## config.mk

```make
export PLATFORM = asap7
export DESIGN_NAME = gblcd_tx
export DESIGN_NICKNAME = d
export VERILOG_FILES = /design/src/rtl/gblcd_tx.sv
export SDC_FILE = /design/constraint.sdc
export NUM_CORES = 1
export LEC_CHECK = 0
export BUFFER_PORTS_ARGS = -buffer_cell BUFx4_ASAP7_75t_R
export CORE_ASPECT_RATIO = 1.4
export CORE_MARGIN = 1
export CORE_UTILIZATION = 25
export CORNER = BC
export CTS_BUF_LIST = BUFx16f_ASAP7_75t_R
export CTS_CLUSTER_DIAMETER = 5
export CTS_CLUSTER_SIZE = 10
export DETAILED_ROUTE_END_ITERATION = 16
export PLACE_DENSITY = 0.49
export SKIP_LAST_GASP = 1
export SLEW_MARGIN = 20
export SYNTH_ARGS = -nofsm -noshare
export SYNTH_HDL_FRONTEND = slang
export SYNTH_SLANG_ARGS = --single-unit
```

## constraint.sdc

```tcl
# times in ps, capacitances in fF
create_clock -name clk -period 740 [get_ports clk]
set_clock_uncertainty 15 [all_clocks]
set_input_delay 74 -clock clk [delete_from_list [all_inputs] [get_ports clk]]
set_output_delay 74 -clock clk [all_outputs]
set_load 1 [all_outputs]
```

## src/rtl/gblcd_tx.sv

```systemverilog
// Game Boy LCD signal transmitter: emits pixclk/hsync/vsync/gb_d with the edge
// conventions the gblcd capture block expects, sourcing pixels from RAM or a test pattern.
module gblcd_tx #(
  parameter int CLK_DIV  = 4,
  parameter int H_ACTIVE = 160,
  parameter int H_TOTAL  = 400,
  parameter int HSYNC_W  = 2,
  parameter int V_ACTIVE = 144,
  parameter int V_TOTAL  = 154
) (
  input  logic       clk,
  input  logic       rst,
  input  logic       en,
  input  logic [1:0] mode,
  output logic       pix_rd,
  output logic [7:0] pix_x,
  output logic [7:0] pix_y,
  input  logic [1:0] pix_in,
  output logic [1:0] gb_d,
  output logic       pixclk,
  output logic       hsync,
  output logic       vsync,
  output logic       frame_start
);
  localparam int DW = (CLK_DIV > 1) ? $clog2(CLK_DIV) : 1;
  localparam int SW = $clog2(H_TOTAL);
  localparam int LW = $clog2(V_TOTAL);
  localparam logic [DW-1:0] DIV_LAST = DW'(CLK_DIV - 1);
  localparam logic [SW-1:0] H_LAST   = SW'(H_TOTAL - 1);
  localparam logic [SW-1:0] H_ACT    = SW'(H_ACTIVE);
  localparam logic [SW-1:0] HS_START = SW'(H_TOTAL - HSYNC_W);
  localparam logic [LW-1:0] V_LAST   = LW'(V_TOTAL - 1);
  localparam logic [LW-1:0] V_ACT    = LW'(V_ACTIVE);

  typedef enum logic {IDLE, RUN} state_t;
  state_t state;

  logic [DW-1:0] div, n_div;
  logic          half, n_half;
  logic [SW-1:0] slot, n_slot, fx;
  logic [LW-1:0] line_cnt, n_line, fy;
  logic [1:0]    mode_q, pf, pf_d, pat;
  logic [7:0]    fx8, fy8;
  logic          div_end, slot_end, line_end, frame_end, n_active, fv, rd_next;

  always_comb begin
    div_end   = (div == DIV_LAST);
    slot_end  = div_end & half;
    line_end  = slot_end & (slot == H_LAST);
    frame_end = line_end & (line_cnt == V_LAST);
    n_div     = div_end ? '0 : div + DW'(1);
    n_half    = div_end ? ~half : half;
    n_slot    = slot;
    if (slot_end) n_slot = (slot == H_LAST) ? '0 : slot + SW'(1);
    n_line    = line_cnt;
    if (line_end) n_line = (line_cnt == V_LAST) ? '0 : line_cnt + LW'(1);
    n_active  = (n_line < V_ACT) && (n_slot < H_ACT);

    // Coordinates of the pixel shown in the slot after the current one.
    if (slot == H_LAST) begin
      fx = '0;
      fy = (line_cnt == V_LAST) ? '0 : line_cnt + LW'(1);
      fv = (fy < V_ACT);
    end else begin
      fx = slot + SW'(1);
      fy = line_cnt;
      fv = (fx < H_ACT) && (line_cnt < V_ACT);
    end
    fx8 = 8'(fx);
    fy8 = 8'(fy);

    case (mode_q)
      2'd1:    pat = (fx8[3] ^ fy8[3]) ? 2'd3 : 2'd0;
      2'd2:    pat = fx8[5:4];
      2'd3:    pat = fy8[5:4];
      default: pat = 2'd0;
    endcase

    // pix_rd/pix_in is a fixed-latency strobe: no backpressure, data is
    // sampled on the clk after the strobe (div=1 of half B).
    rd_next = (mode_q == 2'd0) && n_half && (n_div == '0) && fv;
    pf_d = pf;
    if (state == RUN && half && div == DW'(1) && fv)
      pf_d = (mode_q == 2'd0) ? pix_in : pat;
  end

  always_ff @(posedge clk) begin
    if (rst) begin
      state       <= IDLE;
      div         <= '0;
      half        <= 1'b0;
      slot        <= '0;
      line_cnt    <= '0;
      mode_q      <= 2'd0;
      pf          <= 2'd0;
      gb_d        <= 2'd0;
      pixclk      <= 1'b0;
      hsync       <= 1'b0;
      vsync       <= 1'b0;
      frame_start <= 1'b0;
      pix_rd      <= 1'b0;
      pix_x       <= 8'd0;
      pix_y       <= 8'd0;
    end else begin
      case (state)
        IDLE: begin
          div         <= '0;
          half        <= 1'b0;
          slot        <= '0;
          line_cnt    <= '0;
          pf          <= 2'd0;
          gb_d        <= 2'd0;
          hsync       <= 1'b0;
          vsync       <= 1'b0;
          pix_rd      <= 1'b0;
          pix_x       <= 8'd0;
          pix_y       <= 8'd0;
          // Pixel (0,0) of the first frame has no prefetch, so it shows as 0.
          pixclk      <= en;
          frame_start <= en;
          if (en) begin
            state  <= RUN;
            mode_q <= mode;
          end
        end
        RUN: begin
          if (frame_end && !en) begin
            state       <= IDLE;
            div         <= '0;
            half        <= 1'b0;
            slot        <= '0;
            line_cnt    <= '0;
            pf          <= 2'd0;
            gb_d        <= 2'd0;
            pixclk      <= 1'b0;
            hsync       <= 1'b0;
            vsync       <= 1'b0;
            frame_start <= 1'b0;
            pix_rd      <= 1'b0;
            pix_x       <= 8'd0;
            pix_y       <= 8'd0;
          end else begin
            div         <= n_div;
            half        <= n_half;
            slot        <= n_slot;
            line_cnt    <= n_line;
            pf          <= pf_d;
            if (frame_end) mode_q <= mode;
            frame_start <= frame_end;
            pixclk      <= n_active & ~n_half;
            if (!n_active) gb_d <= 2'd0;
            else if (!n_half && n_div == '0) gb_d <= pf_d;
            hsync       <= (n_slot >= HS_START);
            vsync       <= (n_line == V_LAST);
            pix_rd      <= rd_next;
            pix_x       <= rd_next ? fx8 : 8'd0;
            pix_y       <= rd_next ? fy8 : 8'd0;
          end
        end
        default: state <= IDLE;
      endcase
    end
  end
endmodule
```

==> results by group, run 1 <==
Worst setup path
  • Worst EP arrival: 370 ps
  • Slowest stage cell, crit path: OR4x1
  • CP Capture Type: flip-flop
  • CP peak stage delay: ~57 ps
  • RR Startpoint: slot[0]
  • Data required, critical path: 752 ps
  • Kind of critical path: flip-flop to flip-flop
  • Worst path bufs/invs: 0
  • Worst-path fanout max: 19
  • CP startpoint: slot[0]
  • Critical path launch point type: flip-flop
  • CP top delay family: simple AND/OR/NAND/NOR gates
  • CP cell instances: OR4x1 > NOR2x1 > AND2x2 > AND3x1 > NOR3x1 > AND5x2 > AND2x4

Detailed routing
  • DRT Wirelength: roughly 750 um
  • First-pass iteration count of the detailed router: 3
  • Vias per inst: 5.76
  • DR iter-0 viols: 64
  • Post-route ant nets: 0
  • Mean routed wirelength per cell: between 1.5 and 2 um
  • Via count: around 2,500
  • Residual DRC: 0
  • WL M4: ~32 um
  • M2 Routed Length: 278 um
  • M3 routed wirelength: 401 um

Power
  • Combinational Power Share: 3.8%
  • Internal: around 0.17 mW
  • VDD IR max: roughly 1.7 mV
  • Psw: ~0.045 mW
  • Power density over the cells: between 4000 and 5000 nW/um^2
  • Total power: around 0.21 mW
  • Pleak: between 20 and 30 nW
  • Sequential share of power: between 40 and 50%
  • Clock power frac: 48.6%
  • Sw Share: a little over a fifth

Timing
  • Setup violations, final: 0
  • Final hold vios: 0
  • Fin Setup TNS: 0 ps
  • FMAX: 2790 MHz
  • Final Max Slew Viols: 0
  • RSZ-0062 raised after global routing: false
  • Slew HR: between 60 and 70%
  • Fin crit share: ~48%
  • Worst slew pin tran: slightly above 100 ps
  • Tmin final: ~360 ps

Clock tree
  • CTS HTree Levels: 2
  • Reg clk slew, reported paths: between 10 and 15 ps
  • Clock Sinks: 48
  • CTS hold repair buffers: 0
  • Clock Path Buffers: 2
  • Post_cts resized: 0
  • Post CTS Setup Buffer Count: 0
  • Total CTS buffers: 5
  • CTS Root Buffer Type: BUFx16f
  • Worst skew pair latency: about 33 ps
  • TritonCTS clock tree: built

GRT
  • Tot GR Track Use: under 10%
  • Vias in the first global route: around 2,400
  • First-pass GRT wire length: around 1.2 mm
  • GRT Residual Overflow: 0
  • Largest net degree at the start of global routing: 20

Floorplan
  • I/O Pins: 30
  • Die Y: about 17 um
  • Core box area: about 150 sq um
  • Initial Util: roughly 25%
  • Die area: around 210 sq um
  • Site Rows: 54
  • Die Width: between 10 and 15 um

Place
  • Number of port buffers: 29
  • Placed inst area: between 40 and 50 sq um
  • Placer Congestion: approximately 0.53
  • Placed wire-length estimate: 573 um
  • Dpl cells: between 400 and 500

Synth
  • Register area share after synthesis: 36.3%
  • Mean Syn Cell Area: 0.127 sq um
  • Share of the synthesized area in the top cell type: a little over a third
  • Yosys reg bits: 48
  • Yosys warning count: 1
  • Post-Syn Area: just under 40 sq um
  • Netlist cell types: 30
  • Post-Syn Instances: slightly above 300
  • Syn nets: slightly above 300
  • Area contributors post-synth: DFFHQNx1, AND2x2, INVx1
  • Area leader, netlist: DFFHQNx1

Cells and area
  • Fin nets: approximately 330
  • Layout Cells excl Fill: 427
  • Diode count: 0
  • Finished Core Util: just under 30%
  • Cell area after layout: roughly 45 sq um
  • Share of cells above drive strength 1: between 30 and 40%
  • P&R area growth vs syn: 15.5%

Flow run
  • Max cap viols: 0

Worst hold path
  • Hold/Removal Path Class: flip-flop to flip-flop
  • Worst Hold Launch: pf[1]

Run status
  • Status: complete, no violations
-- cell usage after synthesis (all sizes together) --
cell type   n
AOI211      2
OR5         3
NOR2       14
AO21       18
AND4        6
NAND2      15
OAI21       5
OR2         4
OR3        15
OA211      12
XNOR2       7
OA21       13
DFFHQN     48
NOR3        2
OR4         9
BUF        20
AND2       35
AOI221      3
AOI21       7
AND5        5
INV        41
AND3       11
XOR2        7
OA31        1
-- sequential cells by signal, summed over array words and instances (netlist names), 2 cells and up --
register and count:
mode_q 2, line_cnt 8, div 2, slot 9, gb_d 2, pf 2
pix_x 8, pix_y 8
-- metal layers --
metal / track usage (%) / up-vias / part of all wire [%]
M6: 0 / 0 / 0
M7: 0 / - / 0
M1: - / 1042 / -
M3: 9.81 / 71 / 54
M4: 1.09 / 27 / 4.3
M2: 8.60 / 1320 / 37
M5: 2.11 / 0 / 4.6
-- layout by cell type, fill, tap and decap left out, types with 6 or more instances in the layout --
| cell type | netlist | layout |
|---|---|---|
| DFFHQNx1 | 48 | 48 |
| NOR2x1 | 14 | 14 |
| AND3x1 | 11 | 11 |
| OA211x2 | 12 | 12 |
| AND2x4 | 7 | 7 |
| OA21x2 | 13 | 13 |
| BUFx4 | 0 | 29 |
| AND2x2 | 28 | 28 |
| NAND2x1 | 15 | 15 |
| XNOR2x2 | 7 | 7 |
| OR3x1 | 15 | 15 |
| AO21x1 | 18 | 18 |
| AOI21x1 | 7 | 7 |
| AND4x1 | 6 | 6 |
| XOR2x2 | 7 | 7 |
| INVx1 | 41 | 41 |
| OR4x1 | 9 | 9 |
-- stage by stage --
stage          hold slack, ps  worst slack (ps)
6_report                 29.5               382
5_1_grt                  29.8               364
4_1_cts                  29.5               380
3_5_place_dp             28.8               378
3_3_place_gp             29.2               383
2_1_floorplan            27.2               443
-- path summary, 6_finish.rpt --
kind                   end  slack, ps  cells after the start
setup / recovery  pix_y[2]        382                      7
hold / removal       pf[1]         29                      1
setup reg to reg  pix_y[2]        382                      7
hold reg to reg      pf[1]         29                      1
-- power groups by stage --
stage / logic [mW] / registers, mW / clock network [mW]
CTS: 0.00812 / 0.101 / 0.104
finish: 0.00801 / 0.100 / 0.102
floorplan: 0.00622 / 0.103 / 0
detailed placement: 0.00811 / 0.103 / 0
global route: 0.00846 / 0.100 / 0.107
global placement: 0.00811 / 0.103 / 0
-- cell type report --
cell class                      count  area (sq um)
Clock inverter                      2         0.146
Tap cell                          108          3.15
Fill cell                         694           107
Sequential cell                    48          14.0
Clock buffer                        5          1.60
Timing Repair Buffer               29          2.96
Multi-Input combinational cell    194          20.9
Inverter                           41          1.79
-- kinds of logic (layout without fill, tap and decap cells) --
kind of cell | count (synthesis) | count (layout) | share of synthesized area, %
AO/OA/AOI/OAI | 61 | 61 | 17.9
XOR/XNOR | 14 | 14 | 5.82
buffers and inverters | 61 | 77 | 9.49
flip-flops | 48 | 48 | 36.3
AND/OR/NAND/NOR | 119 | 119 | 30.5
No activity file was read; power rests on OpenSTA's default activity.
==> inputs of run 2 (changes only) <==
Settings changed: ABC_AREA set to 1, PLACE_DENSITY 0.49 to 0.48.
Clock period 740 ps to 370 ps, I/O delays scaled along.
==> results by group, run 2 <==
Run status
  • Status: complete, no violations

Detailed routing
  • DRT Wirelength: 823 um (+10%)
  • Via count: 2,602 (+5.8%)
  • M3 routed wirelength: 460 um (+15%)
  • Residual DRC: 0 (unchanged)
  • Vias per inst: 5.28 (-8.4%)
  • First-pass iteration count of the detailed router: 3 (unchanged)
  • Post-route ant nets: 0 (unchanged)
  • DR iter-0 viols: 58 (-9.4%)
  • M2 Routed Length: 307 um (+10%)
  • WL M4: 32 um (unchanged)
  • Mean routed wirelength per cell: 1.67 um (-4.4%)

Synth
  • Most frequent cell after synthesis: INVx1
  • Post-Syn Instances: 356 (+17%)
  • Top FF cell, synth: DFFHQNx1
  • Syn nets: 363 (+17%)
  • Post-Syn Area: 42.6 sq um (+11%)
  • Area contributors post-synth: DFFHQNx1, NOR2x1, NAND2x1
  • Synth top cells by count: INVx1, DFFHQNx1, NOR2x1
  • Mean Syn Cell Area: 0.120 sq um (-5.8%)
  • Yosys reg bits: 48 (unchanged)
  • Yosys warning count: 1 (unchanged)
  • Asr flop ratio synth: 0% (unchanged)
  • Area leader, netlist: DFFHQNx1
  • Share of the synthesized area in the top cell type: 32.8% (-3.5 points)
  • Netlist cell types: 29 (-3.3%)
  • Register area share after synthesis: 32.8% (-3.5 points)

Cells and area
  • Diode count: 0 (unchanged)
  • Commonest non-fill, non-tap cell in the layout: INVx1
  • Top reg by flops: slot
  • Fin nets: 388 (+19%)
  • Most frequent cells in the layout: INVx1, NOR2x1, DFFHQNx1
  • Finished Core Util: 29.9% (+0.60 points)
  • P&R area growth vs syn: 16.3%
  • Max reg flops: 9 (unchanged)
  • Share of cells above drive strength 1: 29.4% (-7.3 points)

Clock tree
  • Post_cts resized: 0 (unchanged)
  • Clock Path Buffers: 2 (unchanged)
  • Worst skew pair latency: 33 ps (about the same)
  • CTS HTree Levels: 2 (unchanged)
  • Post CTS Setup Buffer Count: 0 (unchanged)
  • Total CTS buffers: 5 (unchanged)
  • Reg clk slew, reported paths: 11 ps (about the same)
  • TritonCTS clock tree: built
  • Clock Sinks: 48 (unchanged)
  • CTS Root Buffer Type: BUFx16f
  • CTS hold repair buffers: 0 (unchanged)

Power
  • Total power: 0.424 mW (+100%)
  • Power density over the cells: 8560 nW/um^2 (+81%)
  • Pleak: 31.2 nW (+9.8%)
  • VDD IR max: 3.00 mV (+79%)

Floorplan
  • I/O Pins: 30 (unchanged)
  • Die area: 228 sq um (+9.1%)
  • Core box area: 166 sq um (+9.1%)
  • Die Y: 17.5 um (+4.6%)
  • Initial Util: 25.7% (+0.36 points)
  • Die Width: 13.0 um (+4.4%)
  • Site Rows: 56 (+3.7%)

Worst setup path
  • CP peak stage delay: 52 ps (-6 ps)
  • Worst path bufs/invs: 2 (+2)
  • Data required, critical path: 386 ps (-366 ps)
  • Kind of critical path: flip-flop to flip-flop
  • Worst-path fanout max: 17 (-2)
  • CP top delay family: simple AND/OR/NAND/NOR gates
  • CP Capture Type: flip-flop
  • Critical path launch point type: flip-flop
  • Slowest stage cell, crit path: DFFHQNx1
  • CP cell instances: NOR2x2 > NAND2x2 > INVx2 > NAND2x2 > OR4x2 > NAND2x1 > NOR2x2 > NAND2x2 > NOR2x2 > INVx1 > NOR2x1
  • Worst EP arrival: 318 ps (-52 ps)

Place
  • Placed wire-length estimate: 676 um (+18%)
  • Number of port buffers: 29 (unchanged)
  • Placer Congestion: 0.525 (-0.72%)

Timing
  • Setup violations, final: 0 (unchanged)
  • Worst slew pin tran: 90.0 ps (-12.4 ps)
  • RSZ-0062 raised after global routing: false
  • Final Max Slew Viols: 0 (unchanged)
  • Final hold vios: 0 (unchanged)
  • Fin Setup TNS: 0 ps (unchanged)
  • FMAX: 3310 MHz (+18%)
  • Fin crit share: 81.6% (+33 points)
  • Tmin final: 302 ps (-55.7 ps)
  • Slew HR: 71.9% (+3.9 points)

GRT
  • GRT Residual Overflow: 0 (unchanged)
  • Tot GR Track Use: 4.69% (+0.22 points)
  • Largest net degree at the start of global routing: 18 (-10%)
  • First-pass GRT wire length: 1.32 mm (+14%)
  • Vias in the first global route: 2,622 (+11%)

Worst hold path
  • Hold/Removal Path Class: primary input to flip-flop

Flow run
  • Max cap viols: 0 (unchanged)
-- run 2: metrics by stage --
step           std cells  setup WS [ps]  cell area [sq um]  hold slack (ps)
2_1_floorplan        356            109               42.6             27.1
3_3_place_gp         486           63.5               47.8             31.2
3_5_place_dp         486           58.3               47.8             32.0
4_1_cts              493           64.4               49.6             2.12
5_1_grt              493           50.9               49.6             3.59
6_report             493           67.9               49.6             3.68
-- run 2: worst paths after layout --
kind	start	to	slack, ps	depth (start not counted)
worst max-delay path	slot[0]	pix_y[3]	68	11
worst min-delay path	rst	gb_d[0]	4	2
worst max register to register	slot[0]	pix_y[3]	68	11
worst min register to register	div[0]	div[0]	33	1
-- run 2: metal layers --
| layer | part of all wire (%) | vias to the layer above | track usage [%] |
|---|---|---|---|
| M1 | - | 1134 | - |
| M7 | 0 | - | 0 |
| M5 | 2.8 | 0 | 1.53 |
| M4 | 3.9 | 19 | 1.08 |
| M3 | 56 | 63 | 10.5 |
| M2 | 37 | 1386 | 9.44 |
| M6 | 0 | 0 | 0 |
-- run 2: cell type report --
cell class / count / area [sq um]
inverters: 62 / 2.80
well taps: 112 / 3.27
multi-input cells: 234 / 24.7
repair buffers: 30 / 3.05
clock inverters: 2 / 0.146
clock buffers: 5 / 1.60
fillers: 798 / 116
flip-flops and latches: 48 / 14.0
-- run 2: power by group --
group          switching [mW]  leakage (nW)  internal [mW]  total (mW)
clock network          0.0786          1.73          0.126       0.204
logic                  0.0108          21.6        0.00849      0.0193
registers             0.00195          7.89          0.198       0.200
-- run 2: kinds of logic after synthesis --
| family | share of synthesized area [%] |
|---|---|
| XOR/XNOR | 5.30 |
| AO/OA/AOI/OAI | 14.0 |
| AND/OR/NAND/NOR | 38.7 |
| flip-flops | 32.8 |
| buffers and inverters | 9.20 |
